[config.mk]
export PLATFORM = ihp-sg13g2
export DESIGN_NAME = gpio_mulpop
export DESIGN_NICKNAME = d
export VERILOG_FILES = /design/src/rtl/gpio_mulpop_pkg.sv /design/src/rtl/gpio_mulpop_mul_shift_add.sv /design/src/rtl/gpio_mulpop.sv
export SDC_FILE = /design/constraint.sdc
export NUM_CORES = 1
export LEC_CHECK = 0
export ABC_CLOCK_PERIOD_IN_PS = 11400
export BUFFER_PORTS_ARGS = -buffer_cell sg13g2_buf_2
export CAP_MARGIN = 10
export CORE_MARGIN = 24
export CORE_UTILIZATION = 50
export CTS_BUF_LIST = sg13g2_buf_16
export CTS_CLUSTER_SIZE = 6
export DETAILED_ROUTE_END_ITERATION = 6
export GPL_ROUTABILITY_DRIVEN = 0
export PLACE_DENSITY = 0.7
export SYNTH_ARGS = -nofsm -noshare
export SYNTH_HDL_FRONTEND = slang
export SYNTH_SLANG_ARGS = --single-unit
[constraint.sdc]
create_clock -name clk -period 11.4 [get_ports clk]
set_input_delay 2.28 -clock clk [delete_from_list [all_inputs] [get_ports clk]]
set_output_delay 2.28 -clock clk [all_outputs]
set_load 0.01 [all_outputs]
[src/rtl/gpio_mulpop_pkg.sv]
// Shared types and constants for the GPIO multiply/popcount core.
// Imported by the top-level FSM and the shift-add multiplier.
package gpio_mulpop_pkg;

    typedef enum logic [1:0] {
        IDLE = 2'd0,
        MULT = 2'd1,
        POP  = 2'd2,
        DONE = 2'd3
    } state_t;

    localparam logic MODE_MUL = 1'b0;
    localparam logic MODE_POP = 1'b1;

endpackage

[src/rtl/gpio_mulpop_mul_shift_add.sv]
// Sequential shift-add multiplier: one partial product per step, fixed WIDTH steps.
// A pass-through load places zero-extended a in the accumulator for popcount-only use.
module mul_shift_add
    import gpio_mulpop_pkg::*;
#(
    parameter int WIDTH = 24
) (
    input  logic                 clk,
    input  logic                 reset,
    input  logic                 load,
    input  logic                 pass,
    input  logic                 step,
    input  logic [WIDTH-1:0]     a,
    input  logic [WIDTH-1:0]     b,
    output logic                 busy,
    output logic                 last,
    output logic [2*WIDTH-1:0]   product
);

    localparam int IW = (WIDTH > 1) ? $clog2(WIDTH) : 1;

    logic [2*WIDTH-1:0] a_sh;
    logic [WIDTH-1:0]   b_sh;
    logic [2*WIDTH-1:0] acc;
    logic [IW-1:0]      cnt;
    logic               busy_r;

    // a is kept pre-shifted so each step adds a << i without a barrel shifter
    always_ff @(posedge clk or posedge reset) begin
        if (reset) begin
            a_sh   <= '0;
            b_sh   <= '0;
            acc    <= '0;
            cnt    <= '0;
            busy_r <= 1'b0;
        end else if (load) begin
            a_sh   <= {{WIDTH{1'b0}}, a};
            b_sh   <= b;
            acc    <= pass ? {{WIDTH{1'b0}}, a} : '0;
            cnt    <= '0;
            busy_r <= ~pass;
        end else if (step && busy_r) begin
            if (b_sh[0]) begin
                acc <= acc + a_sh;
            end
            a_sh <= a_sh << 1;
            b_sh <= b_sh >> 1;
            cnt  <= cnt + IW'(1);
            if (last) begin
                busy_r <= 1'b0;
            end
        end
    end

    assign busy    = busy_r;
    assign last    = busy_r && (cnt == IW'(WIDTH - 1));
    assign product = acc;

endmodule

[src/rtl/gpio_mulpop.sv]
// GPIO-facing multiply/popcount core: FSM, bit-serial popcount, result registers
// and a wrapping completed-operation counter around the shift-add multiplier.
module gpio_mulpop
    import gpio_mulpop_pkg::*;
#(
    parameter int WIDTH = 24,
    parameter int OUT_W = 32,
    parameter int CNT_W = 16
) (
    input  logic                       clk,
    input  logic                       reset,
    input  logic                       start,
    input  logic                       mode,
    input  logic [WIDTH-1:0]           a,
    input  logic [WIDTH-1:0]           b,
    output logic [OUT_W-1:0]           w,
    output logic [$clog2(OUT_W+1)-1:0] l,
    output logic                       ready,
    output logic                       done,
    output logic                       valid,
    output logic [1:0]                 status,
    output logic [CNT_W-1:0]           gpio
);

    localparam int L_W   = $clog2(OUT_W + 1);
    localparam int IDX_W = (OUT_W > 1) ? $clog2(OUT_W) : 1;

    state_t state, next_state;

    logic                 accept;
    logic                 mul_load, mul_pass, mul_step, mul_busy, mul_last;
    logic [2*WIDTH-1:0]   product;
    logic [OUT_W-1:0]     window;
    logic                 upper_zero;
    logic                 pop_bit, pop_last;
    logic [IDX_W-1:0]     pop_idx;
    logic [L_W-1:0]       pop_cnt;

    logic [OUT_W-1:0]     w_r;
    logic [L_W-1:0]       l_r;
    logic                 valid_r, done_r;
    logic [CNT_W-1:0]     gpio_r;

    mul_shift_add #(.WIDTH(WIDTH)) u_mul (
        .clk     (clk),
        .reset   (reset),
        .load    (mul_load),
        .pass    (mul_pass),
        .step    (mul_step),
        .a       (a),
        .b       (b),
        .busy    (mul_busy),
        .last    (mul_last),
        .product (product)
    );

    assign window  = product[OUT_W-1:0];
    assign pop_bit = window[pop_idx];
    assign pop_last = (pop_idx == IDX_W'(OUT_W - 1));

    // With a full-width window nothing can be truncated away
    generate
        if (OUT_W == 2*WIDTH) begin : g_full
            assign upper_zero = 1'b1;
        end else begin : g_trunc
            assign upper_zero = ~|product[2*WIDTH-1:OUT_W];
        end
    endgenerate

    always_ff @(posedge clk or posedge reset) begin
        if (reset) begin
            state <= IDLE;
        end else begin
            state <= next_state;
        end
    end

    always_comb begin
        next_state = state;
        case (state)
            IDLE: if (start) next_state = (mode == MODE_POP) ? POP : MULT;
            MULT: if (mul_last) next_state = POP;
            POP:  if (pop_last) next_state = DONE;
            DONE: next_state = IDLE;
            default: next_state = IDLE;
        endcase
    end

    always_comb begin
        ready    = (state == IDLE);
        mul_step = (state == MULT) && mul_busy;
    end

    assign accept   = ready && start;
    assign mul_load = accept;
    assign mul_pass = (mode == MODE_POP);

    // Results, status and counter all commit on the last popcount step, so they
    // are visible together with done during the DONE cycle
    always_ff @(posedge clk or posedge reset) begin
        if (reset) begin
            pop_idx <= '0;
            pop_cnt <= '0;
            w_r     <= '0;
            l_r     <= '0;
            valid_r <= 1'b1;
            done_r  <= 1'b0;
            gpio_r  <= '0;
        end else begin
            done_r <= 1'b0;
            if (accept) begin
                pop_idx <= '0;
                pop_cnt <= '0;
            end else if (state == POP) begin
                pop_idx <= pop_idx + IDX_W'(1);
                pop_cnt <= pop_cnt + L_W'(pop_bit);
                if (pop_last) begin
                    w_r     <= window;
                    l_r     <= pop_cnt + L_W'(pop_bit);
                    valid_r <= upper_zero;
                    done_r  <= 1'b1;
                    gpio_r  <= gpio_r + CNT_W'(1);
                end
            end
        end
    end

    assign w      = w_r;
    assign l      = l_r;
    assign valid  = valid_r;
    assign done   = done_r;
    assign gpio   = gpio_r;
    assign status = {ready, valid_r};

endmodule

==> impl_metrics.tcl, run 1 <==
set metrics [dict create \
    status "complete, but fails checks" \
    violations "fanout limit" \
    leakagePower_nw 1230 \
    critPathBufInv 5 \
    worstPathArrival_ns 3.64 \
    cp_slowest_cell "buf_1" \
    cts_tree "built" \
    via_per_inst 6.57 \
    critPathTopFamily "buffers and inverters" \
    ant_nets 0 \
    route.detailed.drc 0 \
    die_w_um 251 \
    grt_max_degree 17 \
    layout_commonest_cell "dfrbpq_1" \
    finalSetupViolations 0 \
    cap_violations 0 \
    grt_overflow 0 \
    netlist.top_cell.by_area "dfrbpq_1" \
    crit_required_ns 11.57 \
    post-place-cells 1389 \
    start_kind "input pin" \
    nets 1492 \
    rsz0062_at_grt "false" \
    worst_pin_slew_ns 0.424 \
    hp-class "reg2reg" \
    cts-root-buf "buf_16" \
    reg2regPathDepth 12 \
    postCtsSetupBuffers 0 \
    netlist_area_um2 20700 \
    whs_ns 0.286 \
    cts_resized 0 \
    grt_pass1_wl_mm 63.4 \
    drtPass1Iterations 5 \
    drv_fanout 1 \
    drive_gt1_share_pct 11.6 \
    criticalPathCategory "in2reg" \
    metal4_usage_pct 0.216 \
    tns_ns 0 \
    cp_common_cell "buf_1" \
    layout_common_cells "dfrbpq_1 (195), nand2_1 (167), nor2_1 (110), buf_2 (110), buf_1 (103)" \
    fillers 2150 \
    min_path_cells 1 \
    p_total_mw 1.80 \
    synthesis.nets 1372 \
    port_buffers 110 \
    wl_per_cell_um 28.4 \
    yosysSeqAreaShare_pct 46.2 \
    wl_mm 40.9 \
    vdd_ir_drop_max_mv 2.91 \
    antenna-diode-count 0 \
    synth-main-ff-cell "dfrbpq_1" \
    ys_top_cells_by_area "dfrbpq_1 (46%), nand2_1 (5.9%), xnor2_1 (5.0%)" \
    ys_ff_latch 195 \
    crit_fanout 8 \
    hpwl_mm 30.9 \
    cts.path.max_buffers 3 \
    r2r_slack_ns 8.61 \
    die_h_um 251 \
    cp.depth 8 \
    p_per_area_nw_per_um2 77.0 \
    use_metal2_pct 20.9 \
    vias 9472 \
    rows 53 \
    grt_antenna_before_repair 0 \
    fin_skew_ns 0.0104 \
    slew_headroom_pct 83.1 \
    htreeDepth 5 \
    yosys_warnings 1 \
    start_util_pct 50.9 \
    critical_path.max_stage_delay_ns 0.25 \
    final_hold_viol_count 0 \
    netlist.area_leader.share_pct 46.2 \
    cts_inserted_buffers 49 \
    drv_slew 0 \
    synth_area_per_cell_um2 15.7 \
    final_cell_area_um2 23400 \
    syn_to_final_growth_pct 12.9 \
    dieArea_um2 63200 \
    hold_buffers 0 \
    num_io_pins 111 \
    post-route-period-util_pct 30.5 \
    groute.usage.overall_pct 8.48 \
    clock_sinks 195 \
    syn_inst 1320 \
    cp-end-kind "flip-flop" \
    final_cells 1441 \
    grt_util_metal3_pct 13.6 \
    clock_latency_ns 0.29 \
    nWellTaps 0 \
    placed_area_um2 21100 \
    path_clk_slew_ns 0.02 \
    grt.busiest_layer "Metal2" \
    drt_iter0_markers 455 \
    worstPathCellList "buf_2, and2_1, buf_1, buf_1, buf_1, buf_1, nand3_1, nand4_1" \
    post-route-min-period_ns 3.48 \
    grt_pass1_vias 9391 \
    coreArea_um2 40700 \
    fmax_ghz 0.288 \
    synth.distinct_cells 35 \
]
-- registers in the layout, summed over array words and instances (netlist names) --
name / count
done: 1
gpio: 16
l: 6
pop_cnt: 6
pop_idx: 5
state: 2
u_mul.a_sh: 48
u_mul.b_sh: 24
u_mul.busy: 1
u_mul.cnt: 5
u_mul.product: 48
valid: 1
w: 32
-- worst paths after layout --
path,from,endpoint
hold / removal,gpio[11]$_DFFE_PP0P_,gpio[11]$_DFFE_PP0P_
min in group asynchronous,reset,u_mul.a_sh[41]$_DFFE_PP0P_
setup reg to reg,u_mul.product[1]$_DFFE_PP0P_,u_mul.product[47]$_DFFE_PP0P_
hold reg to reg,gpio[11]$_DFFE_PP0P_,gpio[11]$_DFFE_PP0P_
max in group asynchronous,reset,u_mul.a_sh[26]$_DFFE_PP0P_
setup / recovery,start,u_mul.product[12]$_DFFE_PP0P_
-- cell usage after synthesis (20+ instances only) --
cell      instances
dfrbpq_1        195
xor2_1           32
xnor2_1          71
nor2_1          110
nand2_1         167
inv_1            83
a22oi_1          92
and2_1           28
nand3_1          30
a221oi_1         20
a21oi_1          79
mux2_1           39
o21ai_1          90
buf_1           100
nor3_1           22
-- per-stage QoR --
stage	utilization, %	setup WS (ns)
after global routing	57.4	7.81
after detailed placement	51.9	7.62
after CTS	57.4	7.93
after floorplan	-	5.61
final	57.4	7.93
after global placement	51.9	7.67
-- cells by family (layout without fill, tap and decap cells) --
kind of cell	Yosys count	count (layout)	share of synthesized area (%)
buf+inv	227	348	8.54
mux	50	50	5.36
simple gates	444	444	17.8
flops	195	195	46.2
xor+xnor	103	103	7.23
compound gates	301	301	14.9
-- report_power, final --
| part | switching, mW | internal, mW |
|---|---|---|
| Sequential | 0 | 0.906 |
| Combinational | 0.0132 | 0.00604 |
| Clock | 0.249 | 0.623 |
-- routing by layer --
layer	up-vias	wire, µm
Metal4	6	1540
Metal1	4847	-
Metal3	249	18500
Metal2	4370	20800
Metal5	-	61
-- area by class of cell --
| class | count | area, µm² | area share (%) |
|---|---|---|---|
| clock buffers | 49 | 2220 | 9.51 |
| clock inverters | 3 | 16.3 | 0.0699 |
| inverters | 83 | 452 | 1.93 |
| multi-input cells | 898 | 9380 | 40.1 |
| flip-flops and latches | 195 | 9550 | 40.9 |
| repair buffers | 213 | 1750 | 7.47 |
No activity file was read; power rests on OpenSTA's default activity.
==> run 2: changes to the inputs <==
--- a/config.mk
+++ b/config.mk
@@ -5,7 +5,7 @@
 export SDC_FILE = /design/constraint.sdc
 export NUM_CORES = 1
 export LEC_CHECK = 0
-export ABC_CLOCK_PERIOD_IN_PS = 11400
+export ABC_CLOCK_PERIOD_IN_PS = 2900
 export BUFFER_PORTS_ARGS = -buffer_cell sg13g2_buf_2
 export CAP_MARGIN = 10
 export CORE_MARGIN = 24
@@ -14,7 +14,7 @@
 export CTS_CLUSTER_SIZE = 6
 export DETAILED_ROUTE_END_ITERATION = 6
 export GPL_ROUTABILITY_DRIVEN = 0
-export PLACE_DENSITY = 0.7
+export PLACE_DENSITY = 0.73
 export SYNTH_ARGS = -nofsm -noshare
 export SYNTH_HDL_FRONTEND = slang
 export SYNTH_SLANG_ARGS = --single-unit
==> constraint.sdc (replaced) <==
create_clock -name clk -period 2.9 [get_ports clk]
set_input_delay 0.58 -clock clk [delete_from_list [all_inputs] [get_ports clk]]
set_output_delay 0.58 -clock clk [all_outputs]
set_load 0.01 [all_outputs]
==> run 2 against run 1 <==
  * The run still ends with fanout limit unresolved
  * Power increased to 3.9 times the previous value
  * Via count down 0.20%
  * Register-to-register slack worse by 8.3 ns
  * Clock-buffer cell count did not move
  * Critical path depth up 4
  * Routed wire length rose by 0.16%
  * Combinational power rose to 4.1 times the previous value
  * Critical path type is now reg2reg
  * Largest power group unchanged
==> impl_metrics.tcl, run 2 (same netlist as run 1, synthesis figures left out) <==
set metrics [dict create \
    status "complete, but fails checks" \
    violations "fanout limit" \
    p_switching_mw 1.03 \
    post-route-min-period_ns 2.63 \
    fin_skew_ns 0.0165 \
    post-route-period-util_pct 90.6 \
    p_total_mw 7.07 \
    grt_pass1_vias 9544 \
    whs_endpoint "gpio[8]$_DFFE_PP0P_" \
    grt_pass1_wl_mm 64.3 \
    ant_nets 0 \
    dieArea_um2 63200 \
    critPathTopFamily "compound AO/OA/AOI/OAI gates" \
    postCtsSetupBuffers 0 \
    final_hold_viol_count 0 \
    post-place-cells 1398 \
    swShare_pct 14.6 \
    worstPathCellList "a22oi_1, o21ai_1, nand3_1, a21oi_2, o21ai_1, a221oi_1, or4_1, a22oi_1, nor3_1, mux2_2, a22oi_1, mux2_1" \
    tns_ns 0 \
    cp.depth 12 \
    wl_per_cell_um 28.3 \
    cts_tree "built" \
    rsz0062_at_grt "false" \
    cts-root-buf "buf_16" \
    fmax_ghz 0.381 \
    timing.rr.start "u_mul.a_sh[1]$_DFFE_PP0P_" \
    coreArea_um2 40700 \
    groute.usage.overall_pct 8.59 \
    hpwl_mm 30.9 \
    htreeDepth 5 \
    cp-end-kind "flip-flop" \
    critPathBufInv 0 \
    layout_common_cells "dfrbpq_1 (195), nand2_1 (167), buf_2 (112), nor2_1 (110), buf_1 (110)" \
    fillers 2091 \
    vias 9453 \
    final_cells 1450 \
    syn_to_final_growth_pct 13.2 \
    leakagePower_nw 1240 \
    p_int_mw 6.03 \
    nets 1501 \
    die_w_um 251 \
    antenna-diode-count 0 \
    p_per_area_nw_per_um2 302 \
    critical_path.max_stage_delay_ns 0.35 \
    cp_slowest_cell "a221oi_1" \
    cts.path.max_buffers 3 \
    clock_sinks 195 \
    drtPass1Iterations 5 \
    min_path_cells 1 \
    drv_slew 0 \
    crit_fanout 6 \
    reg2regPathDepth 12 \
    cap_violations 0 \
    hp-class "reg2reg" \
    path_clk_slew_ns 0.02 \
    fin_ws_ns 0.273 \
    clock_latency_ns 0.30 \
    cts_inserted_buffers 49 \
    port_buffers 110 \
    layout_commonest_cell "dfrbpq_1" \
    slew_headroom_pct 78.6 \
    vdd_ir_drop_max_mv 4.96 \
    clkPwrFrac_pct 48.5 \
    finalSetupViolations 0 \
    num_io_pins 111 \
    worst_pin_slew_ns 0.536 \
    pwr-share-seq_pct 50.4 \
    rr_endpoint "u_mul.product[47]$_DFFE_PP0P_" \
    drt_iter0_markers 413 \
    start_kind "flip-flop" \
    criticalPathCategory "reg2reg" \
    nWellTaps 0 \
    rows 53 \
    die_h_um 251 \
    hp-start "gpio[8]$_DFFE_PP0P_" \
    cts_resized 0 \
    wl_mm 41.0 \
    route.detailed.drc 0 \
    grt_max_degree 17 \
    drive_gt1_share_pct 11.7 \
    worstPathArrival_ns 2.79 \
    hold_buffers 0 \
    drv_fanout 1 \
    combPwrFrac_pct 1.1 \
    start_util_pct 50.9 \
    crit_required_ns 3.06 \
    cp_common_cell "a22oi_1" \
    r2r_slack_ns 0.27 \
    grt_antenna_before_repair 0 \
    via_per_inst 6.52 \
    dpl_worst_slack_ns 0.355 \
    grt_overflow 0 \
]
## run 2: metal layers
| metal | vias to the layer above | routed length [µm] | GRT usage, % |
|---|---|---|---|
| Metal4 | 9 | 1440 | 0.111 |
| Metal3 | 246 | 18700 | 14.0 |
| Metal5 | - | 108 | 0 |
| Metal1 | 4862 | - | - |
| Metal2 | 4336 | 20700 | 21.0 |
## run 2: final cells by class
type / instances / area [µm²] / area share [%]
flip-flops and latches: 195 / 9550 / 40.8
clock buffers: 49 / 2220 / 9.48
multi-input cells: 898 / 9380 / 40.0
repair buffers: 222 / 1810 / 7.74
clock inverters: 3 / 16.3 / 0.0697
inverters: 83 / 454 / 1.94
## run 2: per-stage QoR
stage / hold WS (ns) / cell area, µm² / utilization, %
after global routing: 0.300 / 23400 / 57.6
after floorplan: 0.266 / 20700 / -
after global placement: 0.271 / 21200 / 52.1
after CTS: 0.286 / 23400 / 57.6
after detailed placement: 0.279 / 21200 / 52.1
final: 0.282 / 23400 / 57.6
## run 2: worst max path at each step
| stage | from | to | slack [ns] |
|---|---|---|---|
| 4_1_cts | u_mul.a_sh[1]$_DFFE_PP0P_ | u_mul.product[47]$_DFFE_PP0P_ | 0.31 |
| 3_3_place_gp | u_mul.a_sh[25]$_DFFE_PP0P_ | u_mul.product[47]$_DFFE_PP0P_ | 0.43 |
| 3_5_place_dp | u_mul.a_sh[25]$_DFFE_PP0P_ | u_mul.product[47]$_DFFE_PP0P_ | 0.35 |
| 6_report | u_mul.a_sh[1]$_DFFE_PP0P_ | u_mul.product[47]$_DFFE_PP0P_ | 0.27 |
| 5_1_grt | u_mul.product[0]$_DFFE_PP0P_ | u_mul.product[47]$_DFFE_PP0P_ | 0.06 |
| 2_1_floorplan | reset | done$_DFF_PP0_ | 0.43 |
## run 2: worst reg2reg max path, delay by kind of cell, from the launching register on
family             cells  stage delay [ns]
DFF                    1             0.23
AOI/OAI and AO/OA      7             1.26
muxes                  2             0.39
and+or+nand+nor        3             0.62
## run 2: power by group through the flow
stage / sequential (mW) / clock, mW / combinational [mW]
CTS: 3.56 / 3.45 / 0.0798
floorplan: 3.60 / 0 / 0.0272
global route: 3.56 / 3.56 / 0.0870
global placement: 3.59 / 0 / 0.0796
detailed placement: 3.59 / 0 / 0.0798
finish: 3.56 / 3.43 / 0.0790
==> run 3: changes to the inputs <==
--- a/config.mk
+++ b/config.mk
@@ -5,6 +5,7 @@
 export SDC_FILE = /design/constraint.sdc
 export NUM_CORES = 1
 export LEC_CHECK = 0
+export ABC_AREA = 1
 export ABC_CLOCK_PERIOD_IN_PS = 2900
 export BUFFER_PORTS_ARGS = -buffer_cell sg13g2_buf_2
 export CAP_MARGIN = 10
@@ -14,7 +15,7 @@
 export CTS_CLUSTER_SIZE = 6
 export DETAILED_ROUTE_END_ITERATION = 6
 export GPL_ROUTABILITY_DRIVEN = 0
-export PLACE_DENSITY = 0.73
+export PLACE_DENSITY = 0.74
 export SYNTH_ARGS = -nofsm -noshare
 export SYNTH_HDL_FRONTEND = slang
 export SYNTH_SLANG_ARGS = --single-unit
==> run 3 against run 2 <==
  * Combinational power rose to 47 times the previous value
  * Sequential cell count unchanged
  * Worst setup slack worse by 0.52 ns
  * Critical path type unchanged
  * Maximum frequency fell by 17%
  * Sequential power is 46% higher
  * Hold slack got worse by 0.0040 ns
  * Register-to-register slack got worse by 0.52 ns
  * The flow finishes with violations (fanout limit, setup timing)
==> impl_metrics.tcl, run 3 <==
set metrics [dict create \
    synthMuxAreaShare_pct 0.188 \
    nWellTaps 0 \
    drv_slew 0 \
    slew_headroom_pct 89.2 \
    tns_ns -2.07 \
    cap_violations 0 \
    synth_most_common_cell "nand2_1" \
    ys_top_cells_by_area "dfrbpq_1 (50%), a21oi_1 (7.7%), o21ai_1 (7.7%)" \
    synth_xor_area_share_pct 1.96 \
    die_h_um 244 \
    critical_path.max_stage_delay_ns 0.19 \
    netlist.area_leader.share_pct 49.6 \
    syn_inst 1370 \
    finalSetupViolations 13 \
    placed_area_um2 20600 \
    via_per_inst 6.18 \
    wl_per_cell_um 25.2 \
    ant_nets 0 \
    critPathBufInv 2 \
    critPathTopFamily "simple AND/OR/NAND/NOR gates" \
    layout_commonest_cell "buf_1" \
    crit_fanout 4 \
    cts_inserted_buffers 49 \
    synth.distinct_cells 25 \
    hp-class "reg2reg" \
    rows 51 \
    grt_max_degree 17 \
    groute.usage.overall_pct 9.46 \
    syn_to_final_growth_pct 23.3 \
    drtPass1Iterations 5 \
    coreArea_um2 37800 \
    nets 1748 \
    fin_ws_ns -0.247 \
    grt_overflow 0 \
    hold_buffers 0 \
    start_kind "flip-flop" \
    worst_pin_slew_ns 0.272 \
    final_hold_viol_count 0 \
    yosysSeqAreaShare_pct 49.6 \
    status "complete, but fails checks" \
    synth_comb_area_leader "simple AND/OR/NAND/NOR gates" \
    dieArea_um2 59700 \
    wl_mm 42.8 \
    layout_common_cells "buf_1 (207), inv_1 (200), nand2_1 (197), dfrbpq_1 (191), o21ai_1 (163)" \
    htreeDepth 5 \
    crit_required_ns 3.07 \
    final_cells 1697 \
    start_util_pct 50.9 \
    num_io_pins 111 \
    path_clk_slew_ns 0.02 \
    vdd_ir_drop_max_mv 13.4 \
    post-route-min-period_ns 3.15 \
    post-route-period-util_pct 109 \
    hpwl_mm 31.0 \
    synth_compound_area_share_pct 18.5 \
    fmax_ghz 0.318 \
    netlist_area_um2 19300 \
    drv_fanout 1 \
    leakagePower_nw 1050 \
    ys_ff_latch 195 \
    route.detailed.drc 0 \
    cp_slowest_cell "dfrbpq_2" \
    p_per_area_nw_per_um2 517 \
    fillers 1919 \
    p_total_mw 12.3 \
    grt_antenna_before_repair 0 \
    cts.path.max_buffers 3 \
    antenna-diode-count 0 \
    violations "fanout limit, setup timing" \
    final_cell_area_um2 23800 \
    synthSimpleGateAreaFrac_pct 22.3 \
    cp_common_cell "nand2_2" \
    synthesis.nets 1422 \
    post-place-cells 1530 \
    drive_gt1_share_pct 14.2 \
    die_w_um 244 \
    clock_sinks 195 \
    grt_pass1_vias 10165 \
    clock_latency_ns 0.29 \
    netlist_top_cells_count "nand2_1 (201), inv_1 (198), dfrbpq_1 (195)" \
    port_buffers 110 \
    vias 10482 \
    cts_tree "built" \
    synth-main-ff-cell "dfrbpq_1" \
    cp-end-kind "flip-flop" \
    rsz0062_at_grt "true" \
    whs_ns 0.278 \
    yosys_warnings 1 \
    netlist.top_cell.by_area "dfrbpq_1" \
    drt_iter0_markers 652 \
    cts-root-buf "buf_16" \
    grt_pass1_wl_mm 66.9 \
    worstPathArrival_ns 3.32 \
    fin_skew_ns 0.00922 \
    synth_area_per_cell_um2 14.1 \
    criticalPathCategory "reg2reg" \
]
-- run 3: cell types whose count changed after synthesis, moves of 25 or more --
| cell | change |
|---|---|
| inv_1 | +115 |
| a21oi_1 | +84 |
| o21ai_1 | +73 |
| nand2_2 | +55 |
| xnor2_1 | -52 |
| buf_1 | -51 |
| a22oi_1 | -45 |
| nor2b_1 | +39 |
| mux2_1 | -37 |
| nand2_1 | +34 |
| and2_1 | -25 |
| xor2_1 | -25 |
-- run 3: repair_timing --
item                       CTS  global route
gates cloned                 0             0
setup endpoints to repair   10            22
setup buffers              105            42
resized for setup            4            11
pin swaps                    4            17
-- run 3: power breakdown --
part / switching [mW] / internal (mW) / total, mW
Sequential: 0.417 / 4.79 / 5.20
Combinational: 2.29 / 1.39 / 3.68
Clock: 0.963 / 2.45 / 3.41
Total: 3.67 / 8.63 / 12.3
-- run 3: cell families after synthesis --
logic type | count (synthesis)
and+or+nand+nor | 518
xor gates and xnor gates | 26
DFF | 195
AOI/OAI and AO/OA | 380
muxes | 2
buffers and inverters | 249
-- run 3: stage by stage --
step | setup WS (ns) | utilization (%)
floorplan | 0.349 | -
global placement | 0.0613 | 54.5
detailed placement | -0.0624 | 54.5
CTS | -0.0130 | 62.5
global route | -0.547 | 62.8
finish | -0.247 | 62.8
-- run 3: final cells by class --
type                            instances  area (µm²)  area share [%]
Clock inverter                          3        16.3          0.0687
Multi-Input combinational cell        926        8300            34.9
Inverter                              198        1080            4.54
Timing Repair Buffer                  326        2600            10.9
Clock buffer                           49        2220            9.35
Sequential cell                       195        9560            40.2
-- run 3: final timing paths --
path                                                 endpoint                      start  cells after the start  slack [ns]
min in group asynchronous          u_mul.a_sh[35]$_DFFE_PP0P_                      reset                      3        0.76
worst min-delay path                     gpio[15]$_DFFE_PP0P_       gpio[15]$_DFFE_PP0P_                      1        0.28
worst max register to register  u_mul.product[45]$_DFFE_PP0P_  u_mul.a_sh[0]$_DFFE_PP0P_                     38       -0.25
worst max-delay path            u_mul.product[45]$_DFFE_PP0P_  u_mul.a_sh[0]$_DFFE_PP0P_                     38       -0.25
worst min register to register           gpio[15]$_DFFE_PP0P_       gpio[15]$_DFFE_PP0P_                      1        0.28
max in group asynchronous                state[0]$_DFFE_PP0P_                      reset                      6        1.51
-- run 3: routing by layer --
layer | GRT usage (%) | vias to the layer above | share of wire, % | wire length, µm
Metal5 | 0 | - | 0.0047 | 2
Metal3 | 14.4 | 472 | 43 | 18300
Metal2 | 23.8 | 4728 | 50 | 21200
Metal4 | 0.764 | 2 | 7.7 | 3280
Metal1 | - | 5280 | - | -
